--- config.mk ---
export PLATFORM = ihp-sg13g2
export DESIGN_NAME = ctrl_sequencer
export DESIGN_NICKNAME = d
export VERILOG_FILES = /design/src/rtl/ctrl_pkg.sv /design/src/rtl/ctrl_step_counter.sv /design/src/rtl/ctrl_sequencer.sv
export SDC_FILE = /design/constraint.sdc
export NUM_CORES = 1
export LEC_CHECK = 0
export BUFFER_PORTS_ARGS = -buffer_cell sg13g2_buf_2
export CAP_MARGIN = 20
export CORE_ASPECT_RATIO = 1.25
export CORE_MARGIN = 24
export CORE_UTILIZATION = 53
export DETAILED_ROUTE_END_ITERATION = 16
export PLACE_DENSITY = 0.9
export SYNTH_ARGS = -nofsm -noshare
export SYNTH_HDL_FRONTEND = slang
export SYNTH_SLANG_ARGS = --single-unit
--- constraint.sdc ---
create_clock -name iClk -period 2.95 [get_ports iClk]
set_input_delay 0.1475 -clock iClk [delete_from_list [all_inputs] [get_ports iClk]]
set_output_delay 0.1475 -clock iClk [all_outputs]
set_load 0.03 [all_outputs]
--- src/rtl/ctrl_pkg.sv ---
// Opcode map, sequencer states and execute-length lookup shared by the MiniSRC step sequencer.
package ctrl_pkg;

  localparam int OPC_W       = 5;
  localparam int FETCH_STEPS = 3;

  localparam logic [OPC_W-1:0] OP_LD   = 5'd0;
  localparam logic [OPC_W-1:0] OP_LDI  = 5'd1;
  localparam logic [OPC_W-1:0] OP_ST   = 5'd2;
  localparam logic [OPC_W-1:0] OP_ADD  = 5'd3;
  localparam logic [OPC_W-1:0] OP_ORI  = 5'd14;
  localparam logic [OPC_W-1:0] OP_MUL  = 5'd15;
  localparam logic [OPC_W-1:0] OP_DIV  = 5'd16;
  localparam logic [OPC_W-1:0] OP_NEG  = 5'd17;
  localparam logic [OPC_W-1:0] OP_NOT  = 5'd18;
  localparam logic [OPC_W-1:0] OP_BR   = 5'd19;
  localparam logic [OPC_W-1:0] OP_JR   = 5'd20;
  localparam logic [OPC_W-1:0] OP_JAL  = 5'd21;
  localparam logic [OPC_W-1:0] OP_IN   = 5'd22;
  localparam logic [OPC_W-1:0] OP_OUT  = 5'd23;
  localparam logic [OPC_W-1:0] OP_MFHI = 5'd24;
  localparam logic [OPC_W-1:0] OP_MFLO = 5'd25;
  localparam logic [OPC_W-1:0] OP_NOP  = 5'd26;
  localparam logic [OPC_W-1:0] OP_HALT = 5'd27;

  typedef enum logic [1:0] {
    S_FETCH,
    S_EXEC,
    S_HALTED,
    S_FAULT
  } seq_state_t;

  // Number of execute steps (T3 onward); unknown opcodes behave as a one-step nop.
  function automatic logic [2:0] exec_steps(input logic [OPC_W-1:0] op);
    logic [2:0] n;
    n = 3'd1;
    case (op) inside
      OP_LD, OP_MUL, OP_DIV:                          n = 3'd4;
      [OP_ADD:OP_ORI], OP_NEG, OP_NOT,
      OP_LDI, OP_ST, OP_BR:                           n = 3'd3;
      OP_JR, OP_JAL:                                  n = 3'd2;
      OP_IN, OP_OUT, OP_MFHI, OP_MFLO, OP_NOP, OP_HALT: n = 3'd1;
      default:                                        n = 3'd1;
    endcase
    return n;
  endfunction

  function automatic logic is_illegal(input logic [OPC_W-1:0] op);
    return op > OP_HALT;
  endfunction

endpackage

--- src/rtl/ctrl_step_counter.sv ---
// Step index register with one-hot encode; advances, wraps to T0, or parks at all-zero.
module ctrl_step_counter #(
  parameter  int MAX_STEPS = 8,
  localparam int IDX_W     = $clog2(MAX_STEPS)
) (
  input  logic                 iClk,
  input  logic                 nRst,
  input  logic                 adv,
  input  logic                 wrap,
  input  logic                 park,
  input  logic                 resume,
  output logic [IDX_W-1:0]     step_idx,
  output logic [MAX_STEPS-1:0] step_oh
);

  always_ff @(posedge iClk or negedge nRst) begin
    if (!nRst) begin
      step_idx <= '0;
      step_oh  <= MAX_STEPS'(1);
    end else if (park) begin
      step_idx <= '0;
      step_oh  <= '0;
    end else if (resume || (adv && wrap)) begin
      step_idx <= '0;
      step_oh  <= MAX_STEPS'(1);
    end else if (adv) begin
      step_idx <= step_idx + IDX_W'(1);
      step_oh  <= step_oh << 1;
    end
  end

endmodule

--- src/rtl/ctrl_sequencer.sv ---
// MiniSRC multicycle step sequencer: instruction register, fetch/execute walk, halt and pulses.
// Optional stall watchdog enabled by defining CTRL_SEQUENCER_TIMEOUT_EN.
module ctrl_sequencer
  import ctrl_pkg::*;
#(
  parameter int DATA_W    = 32,
  parameter int MAX_STEPS = 8,
  parameter int TIMEOUT   = 255
) (
  input  logic                 iClk,
  input  logic                 nRst,
  input  logic                 iRdy,
  input  logic                 iRun,
  input  logic [DATA_W-1:0]    iMemData,
  output logic [DATA_W-1:0]    oIR,
  output logic [4:0]           oOpcode,
  output logic [MAX_STEPS-1:0] oStep,
  output logic                 oFetch,
  output logic                 oIR_en,
  output logic                 oDone,
  output logic                 oIllegal,
  output logic                 oHalted,
  output logic                 oFault
);

  localparam int IDX_W = $clog2(MAX_STEPS);
  localparam logic [IDX_W-1:0] T2_IDX = IDX_W'(FETCH_STEPS - 1);

  seq_state_t              state;
  logic [DATA_W-1:0]       ir;
  logic                    done_q;
  logic                    ill_q;
  logic [IDX_W-1:0]        step_idx;
  logic [MAX_STEPS-1:0]    step_oh;
  logic [OPC_W-1:0]        opcode;
  logic [IDX_W-1:0]        last_idx;
  logic                    active;
  logic                    is_last;
  logic                    timeout_hit;
  logic                    adv;
  logic                    park;
  logic                    resume;

  assign opcode   = ir[DATA_W-1 -: OPC_W];
  assign last_idx = T2_IDX + IDX_W'(exec_steps(opcode));
  assign active   = (state == S_FETCH) || (state == S_EXEC);
  assign is_last  = (state == S_EXEC) && (step_idx == last_idx);
  assign adv      = active && iRdy && !timeout_hit;
  // Halt retires into HALTED instead of wrapping; a timeout abandons the step outright.
  assign park     = (adv && is_last && (opcode == OP_HALT)) || (active && timeout_hit);
  assign resume   = (state == S_HALTED) && iRun;

`ifdef CTRL_SEQUENCER_TIMEOUT_EN
  localparam int TO_W = $clog2(TIMEOUT + 1);
  logic [TO_W-1:0] to_cnt;

  always_ff @(posedge iClk or negedge nRst) begin
    if (!nRst) begin
      to_cnt <= '0;
    end else if (active) begin
      if (iRdy)
        to_cnt <= '0;
      else if (to_cnt != TO_W'(TIMEOUT))
        to_cnt <= to_cnt + TO_W'(1);
    end
  end

  assign timeout_hit = active && (to_cnt == TO_W'(TIMEOUT));
  assign oFault      = (state == S_FAULT);
`else
  logic unused_timeout;
  assign unused_timeout = ^TIMEOUT;
  assign timeout_hit    = 1'b0;
  assign oFault         = 1'b0;
`endif

  ctrl_step_counter #(
    .MAX_STEPS (MAX_STEPS)
  ) u_step (
    .iClk     (iClk),
    .nRst     (nRst),
    .adv      (adv),
    .wrap     (is_last),
    .park     (park),
    .resume   (resume),
    .step_idx (step_idx),
    .step_oh  (step_oh)
  );

  always_ff @(posedge iClk or negedge nRst) begin
    if (!nRst) begin
      state  <= S_FETCH;
      ir     <= '0;
      done_q <= 1'b0;
      ill_q  <= 1'b0;
    end else begin
      done_q <= 1'b0;
      ill_q  <= 1'b0;
      case (state)
        S_FETCH: begin
          if (timeout_hit) begin
            state <= S_FAULT;
          end else if (adv && (step_idx == T2_IDX)) begin
            ir    <= iMemData;
            state <= S_EXEC;
          end
        end
        S_EXEC: begin
          if (timeout_hit) begin
            state <= S_FAULT;
          end else if (adv && is_last) begin
            if (opcode == OP_HALT) begin
              state <= S_HALTED;
            end else begin
              state  <= S_FETCH;
              done_q <= 1'b1;
              ill_q  <= is_illegal(opcode);
            end
          end
        end
        S_HALTED: begin
          if (iRun) begin
            state  <= S_FETCH;
            done_q <= 1'b1;
          end
        end
        default: state <= S_FAULT;
      endcase
    end
  end

  assign oIR      = ir;
  assign oOpcode  = opcode;
  assign oStep    = step_oh;
  assign oFetch   = (state == S_FETCH);
  assign oIR_en   = (state == S_FETCH) && (step_idx == T2_IDX);
  assign oDone    = done_q;
  assign oIllegal = ill_q;
  assign oHalted  = (state == S_HALTED);

endmodule

# After elaboration in Yosys (flattened, before gate mapping)
# Cells that the tools add are included.
# W data, S select, Z words.
[classes]
add_sub_neg = 2
multipliers = 0
div = 0
magnitude_cmp = 3
eq_ne = 17
n_shift = 0
mux = 21
n_bitwise = 0
reduce_logical = 18
[ops]
columns = ["op", "count"]
rows = [
  ["$eq A5 B5 Y1 const B", 7],
  ["$mux W8", 3],
  ["$mux W3", 5],
  ["$mux W2", 5],
  ["$logic_and A1 B1 Y1", 8],
  ["$mux W1", 6],
  ["$pmux W2 S3", 1],
  ["$reduce_or A6 Y1", 1],
  ["$eq A5 B1 Y1 const B", 1],
  ["$eq A5 B2 Y1 const B", 1],
  ["$eq A5 B4 Y1 const B", 1],
  ["$ge A5 B2 Y1 const B", 1],
  ["$gt A5 B5 Y1 const B", 1],
  ["$le A5 B4 Y1 const B", 1],
  ["$logic_not A5 Y1", 1],
  ["$ne A2 B1 Y1 const B", 2],
  ["$add A2 B3 Y3 const A", 1],
  ["$add A3 B1 Y3 const B", 1],
  ["$eq A3 B2 Y1 const B", 1],
  ["$eq A3 B3 Y1", 1],
  ["$reduce_and A3 Y1", 1],
  ["$reduce_bool A3 Y1", 1],
  ["$reduce_or A3 Y1", 1],
  ["$eq A2 B1 Y1 const B", 1],
  ["7 further kinds", 8],
]
[totals]
reg_bits = 47
latchBits = 0
ramBits = 0
romBits = 0
in_bits = 36
output_inout_bits = 51
wordCells = 67
mem_count = 0

# Logic depth before layout (Yosys ltp)
# Gate-level depths: netlist of the first run.
[logic_depth]
depth_word = 12
ltp_mapped = 7
mapped_depth_nobuf = 6

# By module
# From an unflattened synthesis of the first run, not the netlist that was laid out.
[unflattened]
hier_cells = 176
hier_area_um2 = 3855.6
[by_module_without_submodules]
columns = ["module", "n_inst", "cells_per_inst", "area_per_inst_um2"]
rows = [
  ["ctrl_sequencer", 1, 128, 2874.0],
  ["ctrl_step_counter", 1, 48, 981.6],
]

# Worst setup path before layout of the first run
# Ideal clock, no wire load.
[synth_path]
path_type = "register to register"
from = "reg u_step.step_idx[0]"
to = "reg ir[29], in the netlist oIR[29]"
setup_time_ns = 0.125
arrival_ns = 1.411
path_slack_ns = 1.415
path_stages_with_launch = 6
n_path_buf = 1
period_less_slack_ns = 1.535
cell_sequence = "dfrbpq_1 -> nand2b_1 -> nor4_1 -> nand2_1 -> buf_2 -> mux2_2"
[synth_between]
elab_chain_len = 3
[synth_rtl]
columns = ["item", "line_no", "rtl"]
rows = [
  ["start: declaration", "ctrl_step_counter.sv:12", "output logic [IDX_W-1:0] step_idx,"],
  ["start signal: assignment", "ctrl_step_counter.sv:27", "step_idx <= step_idx + IDX_W'(1);"],
  ["$eq A3 B2 Y1", "ctrl_sequencer.sv:103", "end else if (adv && (step_idx == T2_IDX)) begin"],
  ["$logic_and A1 B1 Y1", "ctrl_sequencer.sv:103", ""],
  ["$reduce_and A2 Y1 (no line)", "n/a", ""],
  ["end signal: assignment", "ctrl_sequencer.sv:104", "ir <= iMemData;"],
  ["end: declaration", "ctrl_sequencer.sv:30", "logic [DATA_W-1:0] ir;"],
]
# No other way between the ends.
# A chain may end at the register's enable or synchronous reset.

# Worst setup path in the final report of the first run
[layout_path]
from = "reg ir[29], in the netlist oIR[29]"
to = "reg u_step.step_oh[0]"
[layout_between]
elab_chain_len = 12
word_cells_on_any_way = 29
[layout_rtl]
columns = ["item", "line_no", "rtl"]
rows = [
  ["$ge A5 B2 Y1 (implied by the code) (tied with other cells)", "ctrl_sequencer.sv:45", "assign last_idx = T2_IDX + IDX_W'(exec_steps(opcode));"],
  ["$logic_and A1 B1 Y1 (implied by the code) / $reduce_or A2 Y1 (equally long branches)", "ctrl_sequencer.sv:45, ctrl_pkg.sv:37", ""],
  ["$reduce_or A6 Y1 / $mux W2 (equally long branches)", "ctrl_pkg.sv:37", "case (op) inside"],
  ["$mux W3 (2 in series)", "ctrl_pkg.sv:37", ""],
  ["$add A2 B3 Y3", "ctrl_sequencer.sv:45", ""],
  ["$eq A3 B3 Y1", "ctrl_sequencer.sv:47", "assign is_last = (state == S_EXEC) && (step_idx == last_idx);"],
  ["$logic_and A1 B1 Y1", "ctrl_sequencer.sv:47", ""],
  ["$logic_and A1 B1 Y1", "ctrl_step_counter.sv:23, ctrl_sequencer.sv:50", ""],
  ["$logic_or A1 B1 Y1", "ctrl_step_counter.sv:23", "end else if (resume || (adv && wrap)) begin"],
  ["$mux W8", "ctrl_step_counter.sv:23", ""],
  ["$mux W8", "ctrl_step_counter.sv:20", "end else if (park) begin"],
  ["end signal: assignment", "ctrl_step_counter.sv:28", "step_oh <= step_oh << 1;"],
  ["end: declaration", "ctrl_step_counter.sv:13", "output logic [MAX_STEPS-1:0] step_oh"],
]
# Parallel ways exist; a longest one is shown, timed or not.

==> summary.txt, run 1 <==
========================================================================================================
Leading area contributor after synthesis                                                    sg13g2_dfrbpq_1
DP HPWL                                                                                          6530 µm
Buffers on Ports                                                                                      85
Power density relative to cell area                                                           540 nW/µm²
Post-synthesis sequential element count                                                               47
Top delay family on crit path                                                               simple AND/OR/NAND/NOR gates
Cell count after synthesis                                                                           163
Simple-gate portion of the synthesized area                                                        11.4%
Metal3 Routed Length                                                                             2770 µm
Portion of total power attributed to combinational logic                                           35.2%
Synth warnings                                                                                         1
Overall power consumption                                                                        2470 µW
Global-route wire length before repair                                                         11,400 µm
CTS Buf Count                                                                                          9
Placed cell count                                                                                    256
Outcome                                                                                        completed
Internal power consumption                                                                       1710 µW
Sum of negative setup slack                                                                         0 ns
Dominant combinational cell family by area after synthesis                                  multiplexers
CTS Root Cell                                                                               sg13g2_buf_4
Complex-gate fraction of the synthesized area                                                      3.76%
# H-tree levels                                                                                        3
Number of antenna violations at the first check in global routing                                      0
WL Metal2                                                                                        4860 µm
Element type at the critical path start                                                         register
RSZ-0062 raised after global routing                                                               false
Post-synthesis xor/xnor area fraction                                                              1.60%
TritonCTS clock tree                                                                               built
Filler-free cell count of the finished design                                                        266
Part of the power in the clock network                                                              9.8%
Number of max-fanout violations in the final report                                                    0
DRC violation count after routing                                                                      0
Fin crit period                                                                                  1.72 ns
Switching power share of the total                                                                 30.6%
Transition time at the pin with the least slew margin                                           0.258 ns
Mux cell area share after synthesis                                                                16.1%
Initial cell density of the core                                                                   56.4%
Portion of the clock cycle consumed by the worst path in the final layout                          58.1%
GRT Total Usage                                                                                    6.27%
Post-cts sizing count                                                                                  0
Buffer depth of the longest clock path                                                                 2
Post-CTS clock slew at the launch and capture registers of the worst setup and hold paths        0.05 ns
Worst setup path category                                                                     reg -> reg
Longest individual stage delay on the worst path                                                 0.29 ns
Number of top-level design ports                                                                      87
Master of the slowest instance on the critical path                                         sg13g2_o21ai_1
Number of detailed-route iterations in the first pass                                                  4
Post-detailed-route wirelength per cell                                                          29.2 µm
Worst min-delay path category                                                                  in -> reg
Number of buffer and inverter instances along the worst setup path                                     2
Syn Std Cell Area                                                                               3620 µm²
Sw Pwr                                                                                            755 µW
Leakage power                                                                                   0.150 µW
Count of final setup violators                                                                         0
Inserted Diodes                                                                                        0
Floorplan die height                                                                              140 µm
Via count                                                                                          1,488
Number of tap cells inserted                                                                           0
Most used flip-flop cell after synthesis                                                    sg13g2_dfrbpq_1
Worst path cell trace                                                                       buf_1 > nand4_1 > nor2_1 > or3_1 > nand4_1 > o21ai_1 > buf_1 > o21ai_1
Post-Route WL                                                                                    7770 µm
Area share of the leading cell type in the synthesized netlist                                     63.6%
Number of global-route vias before repair                                                          1,503
Maximum net fanout on the critical path                                                                8
Yosys cell types                                                                                      26
Routed Metal4 length                                                                              139 µm
Site Rows                                                                                             23
Count of routing violations after the opening detailed-route iteration                               135
Weighted congestion reported at the end of routability-driven placement                            0.523
Fraction of layout cells with a size suffix above 1                                                36.5%
Maximum number of pins on one net before global-route repair                                           9
Portion of the post-synthesis area used by sequential elements                                     63.6%
Worst ir drop on vdd                                                                             4220 µV
Number of slew-limit violations in the final report                                                    0
Final hold violations                                                                                  0
CP arrival                                                                                       1.82 ns
Number of nets still failing antenna checks after routing                                              0
Width of the die                                                                                  122 µm
Sequential share of power                                                                          55.1%
Max Fclk                                                                                         583 MHz
Per-instance average area after synthesis                                                       22.2 µm²
Layout area overhead                                                                               26.3%
DIE AREA                                                                                      17,100 µm²
Synthesized netlist net count                                                                        199
Clock skew                                                                                    0.00761 ns
Hold bufs inserted after CTS                                                                           0
Insertion delay of the later-clocked pin in the worst-skew pair                                  0.22 ns
Number of max-cap violations                                                                           0
Via density per instance                                                                            5.59
Core area                                                                                       6430 µm²
Cell types occupying the most area after synthesis                                          sg13g2_dfrbpq_1 64%, sg13g2_mux2_1 16%, sg13g2_nand2_1 4.0%, sg13g2_a21oi_1 2.5%, sg13g2_nor2_1 1.6%
Required time worst endpoint                                                                     3.05 ns
Sink count of the clock tree                                                                          47
Setup crit end kind                                                                             register
Remaining Overflow, GRT                                                                                0
Setup fix buffers added after clock tree synthesis                                                     0
Relative slew slack                                                                                89.7%
Layout Nets                                                                                          303
========================================================================================================
-- power by group through the flow --
stage | clock network [µW] | logic (µW) | registers [µW]
5_1_grt | 264 | 928 | 1390
4_1_cts | 243 | 878 | 1360
3_3_place_gp | 0 | 858 | 1360
3_5_place_dp | 0 | 875 | 1370
6_report | 241 | 867 | 1360
2_1_floorplan | 0 | 323 | 1580
-- synthesized netlist by cell type, drive strengths merged (3+ instances only) --
cell	count
a21oi	10
buf	11
dfrbpq	47
inv	5
mux2	32
nand2	20
nand3	4
nand4	3
nor2	8
o21ai	5
-- path summary, 6_finish.rpt --
kind	startpoint	to	slack [ns]	cells past startpoint
setup / recovery	oIR[29]$_DFFE_PN0P_	u_step.step_oh[0]$_DFFE_PN1P_	1.23	8
hold / removal	iMemData[31]	oIR[31]$_DFFE_PN0P_	0.11	2
setup reg to reg	oIR[29]$_DFFE_PN0P_	u_step.step_oh[0]$_DFFE_PN1P_	1.23	8
hold reg to reg	oIR[12]$_DFFE_PN0P_	oIR[12]$_DFFE_PN0P_	0.32	1
max in group asynchronous	nRst	oIR[3]$_DFFE_PN0P_	2.17	4
min in group asynchronous	nRst	oIR[26]$_DFFE_PN0P_	0.13	1
-- layout make-up --
class	instances	area, µm²
fill	286	1850
clock buffer	9	131
multi-input combinational	99	1190
inverter	5	27.2
sequential	47	2300
tie	1	7.26
clock inverter	1	5.44
timing repair buffer	104	909
-- registers in the layout, indices dropped and copies added (netlist names) --
| signal | cells |
|---|---|
| oDone | 1 |
| oIR | 32 |
| oIllegal | 1 |
| state | 2 |
| u_step.step_idx | 3 |
| u_step.step_oh | 8 |
-- stage by stage --
step	setup slack (ns)	instance area, µm²	hold slack (ns)	utilization, %
after floorplan	1.41	3620	0.245	-
after global placement	1.40	4440	0.285	69.0
after detailed placement	1.29	4440	0.304	69.0
after CTS	1.27	4570	0.108	71.1
after global routing	1.12	4570	0.0987	71.1
final	1.23	4570	0.112	71.1
-- per-layer routing --
layer / share of wire, % / track usage [%] / vias up
Metal2: 63 / 18.4 / 652
Metal5: 0 / 0 / -
Metal1: - / - / 802
Metal3: 36 / 7.76 / 34
Metal4: 1.8 / 0.0543 / 0
-- kinds of logic after synthesis --
family | count (synthesis)
AND/OR/NAND/NOR | 48
flip-flops | 47
multiplexers | 32
buffers and inverters | 16
AO/OA/AOI/OAI | 15
XOR/XNOR | 4
other | 1
-- layout by cell type, fill, tap and decap left out --
cell type,netlist,layout
sg13g2_nand3_1,4,4
sg13g2_nand4_1,3,3
sg13g2_mux2_2,1,1
sg13g2_xor2_1,2,2
sg13g2_nor2b_1,2,2
sg13g2_and2_1,1,1
sg13g2_or2_2,1,1
sg13g2_buf_4,1,9
sg13g2_o21ai_1,5,5
sg13g2_or2_1,1,1
sg13g2_or3_1,2,2
sg13g2_nand2_1,20,20
sg13g2_nand2b_1,2,2
sg13g2_or4_2,1,1
sg13g2_a21oi_1,10,10
sg13g2_tielo,1,1
sg13g2_mux2_1,31,31
sg13g2_buf_1,6,19
sg13g2_buf_2,4,85
sg13g2_dfrbpq_1,47,47
sg13g2_nor3_1,1,1
sg13g2_nor4_1,1,1
sg13g2_or4_1,1,1
sg13g2_xnor2_1,2,2
sg13g2_nor2_1,8,8
sg13g2_inv_1,5,6
(Power assumes the default switching activity.)
==> run 2: changes to the inputs <==
--- a/config.mk
+++ b/config.mk
@@ -5,13 +5,14 @@
 export SDC_FILE = /design/constraint.sdc
 export NUM_CORES = 1
 export LEC_CHECK = 0
+export ABC_AREA = 1
 export BUFFER_PORTS_ARGS = -buffer_cell sg13g2_buf_2
 export CAP_MARGIN = 20
 export CORE_ASPECT_RATIO = 1.25
 export CORE_MARGIN = 24
-export CORE_UTILIZATION = 53
+export CORE_UTILIZATION = 50
 export DETAILED_ROUTE_END_ITERATION = 16
-export PLACE_DENSITY = 0.9
+export PLACE_DENSITY = 0.85
 export SYNTH_ARGS = -nofsm -noshare
 export SYNTH_HDL_FRONTEND = slang
 export SYNTH_SLANG_ARGS = --single-unit
==> constraint.sdc (replaced) <==
create_clock -name iClk -period 1.63 [get_ports iClk]
set_input_delay 0.0815 -clock iClk [delete_from_list [all_inputs] [get_ports iClk]]
set_output_delay 0.0815 -clock iClk [all_outputs]
set_load 0.03 [all_outputs]
==> summary.txt, run 2 <==
========================================================================================================
Leakage power                                                                                   0.199 µW
Worst R2R End                                                                               u_step.step_oh[6]$_DFFE_PN0P_
Metal3 Routed Length                                                                             3090 µm
Worst R2R Setup Slack                                                                            0.25 ns
Top cell types by occurrence after synthesis                                                47 x sg13g2_dfrbpq_1, 32 x sg13g2_mux2_1, 30 x sg13g2_nand2_1
Post-Route WL                                                                                    7770 µm
Top delay family on crit path                                                               simple AND/OR/NAND/NOR gates
Worst hold start                                                                            iMemData[27]
Depth of the most critical reg-to-reg path                                                            10
Sum of negative setup slack                                                                         0 ns
Per-instance average area after synthesis                                                       20.9 µm²
Worst ir drop on vdd                                                                             8500 µV
Register area                                                                                   2300 µm²
Cell seen most often among critical-path stages                                             sg13g2_nand2_2
Outcome                                                                                        completed
Number of buffer and inverter instances along the worst setup path                                     1
Post-cts sizing count                                                                                  0
Fin crit period                                                                                  1.38 ns
Weighted congestion reported at the end of routability-driven placement                            0.538
Number of global-route vias before repair                                                          1,649
Number of top-level design ports                                                                      87
Maximum number of pins on one net before global-route repair                                           9
Origin of the critical flop-to-flop path                                                    oIR[30]$_DFFE_PN0P_
Initial cell density of the core                                                                   52.1%
Portion of the clock cycle consumed by the worst path in the final layout                          84.5%
TritonCTS clock tree                                                                               built
Number of max-fanout violations in the final report                                                    0
DP HPWL                                                                                          6510 µm
Yosys cell types                                                                                      22
Site Rows                                                                                             25
Count of routing violations after the opening detailed-route iteration                                70
Master of the slowest instance on the critical path                                         sg13g2_dfrbpq_1
Portion of the post-synthesis area used by sequential elements                                     59.8%
Via count                                                                                          1,487
CP arrival                                                                                       1.48 ns
# H-tree levels                                                                                        3
Insertion delay of the later-clocked pin in the worst-skew pair                                  0.23 ns
Metal4 Usage GRT                                                                                 0.0747%
Metal3 usage in global routing                                                                     8.70%
GRT Total Usage                                                                                    6.09%
Post-detailed-route wirelength per cell                                                          27.2 µm
Flip-flop count of the largest register, all copies and words added                                   32
GR Metal2 Demand/Resource                                                                          16.5%
Hold bufs inserted after CTS                                                                           0
Min-Delay Endpoint                                                                          oIR[27]$_DFFE_PN0P_
Core area                                                                                       7390 µm²
Worst hold path cell count                                                                             2
Fraction of layout cells with a size suffix above 1                                                43.4%
Maximum net fanout on the critical path                                                                7
Synthesized netlist net count                                                                        220
Synth warnings                                                                                         1
CTS Root Cell                                                                               sg13g2_buf_4
Remaining Overflow, GRT                                                                                0
Most used flip-flop cell after synthesis                                                    sg13g2_dfrbpq_1
Post-synthesis sequential element count                                                               47
Highest-utilization routing layer at the global route stage                                       Metal2
Width of the die                                                                                  126 µm
Most common cell after layout, fill and taps aside                                          sg13g2_buf_2
Post-CTS clock slew at the launch and capture registers of the worst setup and hold paths        0.05 ns
Number of slew-limit violations in the final report                                                    0
Longest individual stage delay on the worst path                                                 0.28 ns
Clock skew                                                                                    0.00700 ns
Cell count after synthesis                                                                           184
Count of final setup violators                                                                         0
DIE AREA                                                                                      18,500 µm²
Commonest cells after routing, fill and taps aside                                          85 x sg13g2_buf_2, 47 x sg13g2_dfrbpq_1, 32 x sg13g2_mux2_1
Routed Metal4 length                                                                               69 µm
Cell types occupying the most area after synthesis                                          sg13g2_dfrbpq_1 60%, sg13g2_mux2_1 15%, sg13g2_nand2_1 5.7%, sg13g2_nand2_2 3.4%, sg13g2_a21oi_2 2.6%
Buffer depth of the longest clock path                                                                 2
Sink count of the clock tree                                                                          47
Area of combinational cells with multiple inputs                                                1360 µm²
Via density per instance                                                                            5.20
Worst setup path category                                                                     reg -> reg
Most instantiated library cell after synthesis                                              sg13g2_dfrbpq_1
DRC violation count after routing                                                                      0
Setup crit end kind                                                                             register
Leading area contributor after synthesis                                                    sg13g2_dfrbpq_1
Number of detailed-route iterations in the first pass                                                  4
Layout area overhead                                                                               23.9%
Number of tap cells inserted                                                                           0
Syn Std Cell Area                                                                               3850 µm²
Area share of the leading cell type in the synthesized netlist                                     59.8%
Number of nets still failing antenna checks after routing                                              0
Final hold violations                                                                                  0
CTS Buf Count                                                                                          9
Buffers on Ports                                                                                      85
Global-route wire length before repair                                                         11,900 µm
Transition time at the pin with the least slew margin                                           0.222 ns
Worst path cell trace                                                                       nor2_2 > nand2_2 > nand2_2 > nor2_2 > nand3_1 > nand2_1 > nand3_1 > nand2_2 > buf_1 > a21oi_2
Power density relative to cell area                                                           934 nW/µm²
Inserted Diodes                                                                                        0
Worst min-delay path category                                                                  in -> reg
Setup fix buffers added after clock tree synthesis                                                     0
Fill cell total of the finished layout                                                               345
Number of antenna violations at the first check in global routing                                      0
Max Fclk                                                                                         726 MHz
Layout Nets                                                                                          323
Relative slew slack                                                                                91.2%
Required time worst endpoint                                                                     1.73 ns
Number of max-cap violations                                                                           0
WL Metal2                                                                                        4600 µm
RSZ-0062 raised after global routing                                                               false
Floorplan die height                                                                              146 µm
Element type at the critical path start                                                         register
Overall power consumption                                                                        4450 µW
========================================================================================================
-- run 2: changes by cell type after synthesis, moves of 3 or more --
cell / delta
sg13g2_a21oi_2: +7
sg13g2_a21oi_1: -8
sg13g2_nand2_2: +12
sg13g2_inv_1: +3
sg13g2_nor2_2: +6
sg13g2_buf_2: -4
sg13g2_o21ai_1: -5
sg13g2_nand2_1: +10
sg13g2_nor3_2: +3
sg13g2_nand4_1: -3
sg13g2_nor2_1: +3
-- run 2: how the worst max path moves through the flow --
stage	startpoint	endpoint	slack, ns	cells past startpoint
after global routing	oIR[29]$_DFFE_PN0P_	u_step.step_oh[6]$_DFFE_PN0P_	0.12	12
final	oIR[30]$_DFFE_PN0P_	u_step.step_oh[6]$_DFFE_PN0P_	0.25	10
after floorplan	state[1]$_DFFE_PN0P_	oIR[30]$_DFFE_PN0P_	0.47	5
after global placement	oIR[30]$_DFFE_PN0P_	u_step.step_oh[3]$_DFFE_PN0P_	0.30	10
after detailed placement	oIR[30]$_DFFE_PN0P_	u_step.step_oh[4]$_DFFE_PN0P_	0.28	10
after CTS	oIR[31]$_DFFE_PN0P_	u_step.step_oh[5]$_DFFE_PN0P_	0.26	12
-- run 2: cells by family (layout without fill, tap and decap cells) --
| logic type | Yosys count | after routing | synth area share [%] |
|---|---|---|---|
| AOI/OAI and AO/OA | 9 | 9 | 3.11 |
| xor gates and xnor gates | 1 | 1 | 0.377 |
| buffers and inverters | 21 | 123 | 4.57 |
| DFF | 47 | 47 | 59.8 |
| muxes | 32 | 32 | 15.1 |
| other | 1 | 1 | 0.189 |
| and+or+nand+nor | 73 | 73 | 16.9 |
-- run 2: report_power, final --
part / switching [µW] / total (µW) / internal [µW]
logic: 940 / 1570 / 628
clock network: 235 / 440 / 205
registers: 209 / 2450 / 2240
-- run 2: per-stage QoR --
| stage | cells | hold slack [ns] | utilization, % | setup slack, ns | instance area [µm²] |
|---|---|---|---|---|---|
| 2_1_floorplan | 184 | 0.179 | - | 0.468 | 3850 |
| 3_3_place_gp | 276 | 0.274 | 62.7 | 0.300 | 4630 |
| 3_5_place_dp | 276 | 0.275 | 62.7 | 0.276 | 4630 |
| 4_1_cts | 286 | 0.0287 | 64.5 | 0.257 | 4770 |
| 5_1_grt | 286 | 0.0111 | 64.5 | 0.118 | 4770 |
| 6_report | 286 | 0.0394 | 64.5 | 0.252 | 4770 |
-- run 2: area by class of cell --
| cell class | instances | area share [%] |
|---|---|---|
| flip-flops and latches | 47 | 48.3 |
| multi-input cells | 115 | 28.6 |
| repair buffers | 103 | 18.9 |
| clock buffers | 9 | 2.74 |
| inverters | 10 | 1.22 |
| tie cells | 1 | 0.152 |
| clock inverters | 1 | 0.114 |
-- run 2: per-layer routing --
layer   part of all wire (%)  vias to the layer above
Metal4                  0.89                        0
Metal5                     0                        -
Metal2                    59                      624
Metal1                     -                      847
Metal3                    40                       16
==> run 3: changes to the inputs <==
==> constraint.sdc (replaced) <==
create_clock -name iClk -period 1.3 [get_ports iClk]
set_input_delay 0.065 -clock iClk [delete_from_list [all_inputs] [get_ports iClk]]
set_output_delay 0.065 -clock iClk [all_outputs]
set_load 0.03 [all_outputs]
==> summary.txt, run 3 (synthesis results as in run 2) <==
========================================================================================================
Maximum net fanout on the critical path                                                                6
Initial cell density of the core                                                                   52.1%
Number of slew-limit violations in the final report                                                    0
Setup crit end kind                                                                             register
Fraction of layout cells with a size suffix above 1                                                44.6%
Maximum number of pins on one net before global-route repair                                           9
Relative slew slack                                                                                91.7%
Number of detailed-route iterations in the first pass                                                  4
Critical path origin                                                                        oIR[31]$_DFFE_PN0P_
Worst R2R End                                                                               u_step.step_oh[0]$_DFFE_PN1P_
Post-Route WL                                                                                    7970 µm
Number of max-fanout violations in the final report                                                    0
Remaining Overflow, GRT                                                                                0
RSZ-0062 raised after global routing                                                               false
Width of the die                                                                                  126 µm
Number of global-route vias before repair                                                          1,613
Floorplan die height                                                                              146 µm
Core area                                                                                       7390 µm²
Max Fclk                                                                                         863 MHz
Via count                                                                                          1,503
# H-tree levels                                                                                        3
Capture point of the worst path                                                             u_step.step_oh[0]$_DFFE_PN1P_
Most common cell after layout, fill and taps aside                                          sg13g2_buf_2
Worst min-delay path category                                                                  in -> reg
DP HPWL                                                                                          6600 µm
Buffers on Ports                                                                                      85
Weighted congestion reported at the end of routability-driven placement                            0.526
Fin crit period                                                                                  1.16 ns
Site Rows                                                                                             25
Final hold violations                                                                                  0
Post-layout worst setup margin                                                                  0.141 ns
Worst ir drop on vdd                                                                           11,200 µV
Number of tap cells inserted                                                                           0
Global-route wire length before repair                                                         11,800 µm
Layout Nets                                                                                          331
Count of routing violations after the opening detailed-route iteration                                85
Power density relative to cell area                                                          1150 nW/µm²
Portion of the clock cycle consumed by the worst path in the final layout                          89.2%
CTS Root Cell                                                                               sg13g2_buf_4
Layout area overhead                                                                               26.7%
Post-CTS clock slew at the launch and capture registers of the worst setup and hold paths        0.04 ns
Worst setup path category                                                                     reg -> reg
Required time worst endpoint                                                                     1.42 ns
CTS Buf Count                                                                                          9
Number of top-level design ports                                                                      87
Clock skew                                                                                    0.00328 ns
Commonest cells after routing, fill and taps aside                                          90 x sg13g2_buf_2, 45 x sg13g2_dfrbpq_1, 32 x sg13g2_mux2_1
Number of max-cap violations                                                                           0
Worst R2R Setup Slack                                                                            0.14 ns
CP arrival                                                                                       1.28 ns
Sink count of the clock tree                                                                          47
GRT Total Usage                                                                                    6.10%
Number of nets still failing antenna checks after routing                                              0
Flip-flop count of the largest register, all copies and words added                                   32
DIE AREA                                                                                      18,500 µm²
Sum of negative setup slack                                                                         0 ns
Count of final setup violators                                                                         0
Post-detailed-route wirelength per cell                                                          27.1 µm
Final hold slack                                                                               0.0259 ns
Origin of the critical flop-to-flop path                                                    oIR[31]$_DFFE_PN0P_
Worst slack at placement                                                                       0.0752 ns
DRC violation count after routing                                                                      0
Inserted Diodes                                                                                        0
Depth of the most critical reg-to-reg path                                                            14
Buffer depth of the longest clock path                                                                 2
Outcome                                                                                        completed
Transition time at the pin with the least slew margin                                           0.208 ns
Leakage power                                                                                   0.194 µW
Insertion delay of the later-clocked pin in the worst-skew pair                                  0.23 ns
Worst hold start                                                                            iMemData[14]
Via density per instance                                                                            5.11
TritonCTS clock tree                                                                               built
Number of antenna violations at the first check in global routing                                      0
Element type at the critical path start                                                         register
========================================================================================================
run 3: cell count changes in the layout (fill, tap and decap cells not counted), sizes merged:
cell,change
buf,+4
dlygate4sd3,+4
run 3: layout make-up:
| type | instances | area, µm² |
|---|---|---|
| Multi-Input combinational cell | 115 | 1360 |
| Inverter | 10 | 58.1 |
| Sequential cell | 47 | 2310 |
| Clock inverter | 1 | 5.44 |
| Clock buffer | 9 | 131 |
| Tie cell | 1 | 7.26 |
| Timing Repair Buffer | 111 | 1010 |
| Fill cell | 349 | 2520 |
run 3: stage by stage:
step,std cells,total power [µW],area (µm²),utilization [%]
6_report,294,5610,4880,66.0
5_1_grt,294,5910,4880,66.0
4_1_cts,288,5640,4790,64.8
3_5_place_dp,278,5100,4660,63.0
3_3_place_gp,278,5060,4660,63.0
2_1_floorplan,184,4380,3850,-
run 3: how the worst min path moves through the flow:
| stage | end | slack, ns | cells after the start |
|---|---|---|---|
| after global placement | oIR[5]$_DFFE_PN0P_ | 0.26 | 2 |
| final | oIR[14]$_DFFE_PN0P_ | 0.03 | 2 |
| after CTS | oIR[15]$_DFFE_PN0P_ | 0.01 | 2 |
| after floorplan | oDone$_DFF_PN0_ | 0.16 | 0 |
| after detailed placement | oIR[10]$_DFFE_PN0P_ | 0.26 | 2 |
| after global routing | oIR[26]$_DFFE_PN0P_ | 0.0006 | 2 |
run 3: repair_timing:
item                                    in CTS  in global routing
endpoints found under the setup margin       0                  7
hold buffers                                 0                  4
endpoints found under the hold margin        0                  4
setup buffers                                0                  2
resized for setup                            0                  2
run 3: per-layer routing:
layer	vias to the layer above	GRT usage (%)	wire length, µm
Metal1	853	-	-
Metal2	638	16.4	4870
Metal3	12	8.84	3060
Metal4	0	0	50
Metal5	-	0	0
run 3: report_power, final:
part | switching (µW) | internal [µW]
sequential | 268 | 2810
combinational | 1180 | 806
clock | 286 | 256
total | 1740 | 3870
run 3: critical path, cell delays in order, from the launching register on:
cell             delay (ns)
sg13g2_dfrbpq_1        0.26
sg13g2_nand2_2         0.09
sg13g2_inv_2           0.04
sg13g2_nand2_2         0.06
sg13g2_nand2_2         0.04
sg13g2_nor2_2          0.04
sg13g2_nand2_1         0.05
sg13g2_nand2_2         0.05
sg13g2_nor2_2          0.05
sg13g2_nand3_1         0.10
sg13g2_buf_1           0.11
sg13g2_inv_2           0.05
sg13g2_nand2_2         0.05
sg13g2_nand2_2         0.03
sg13g2_nor2_1          0.03
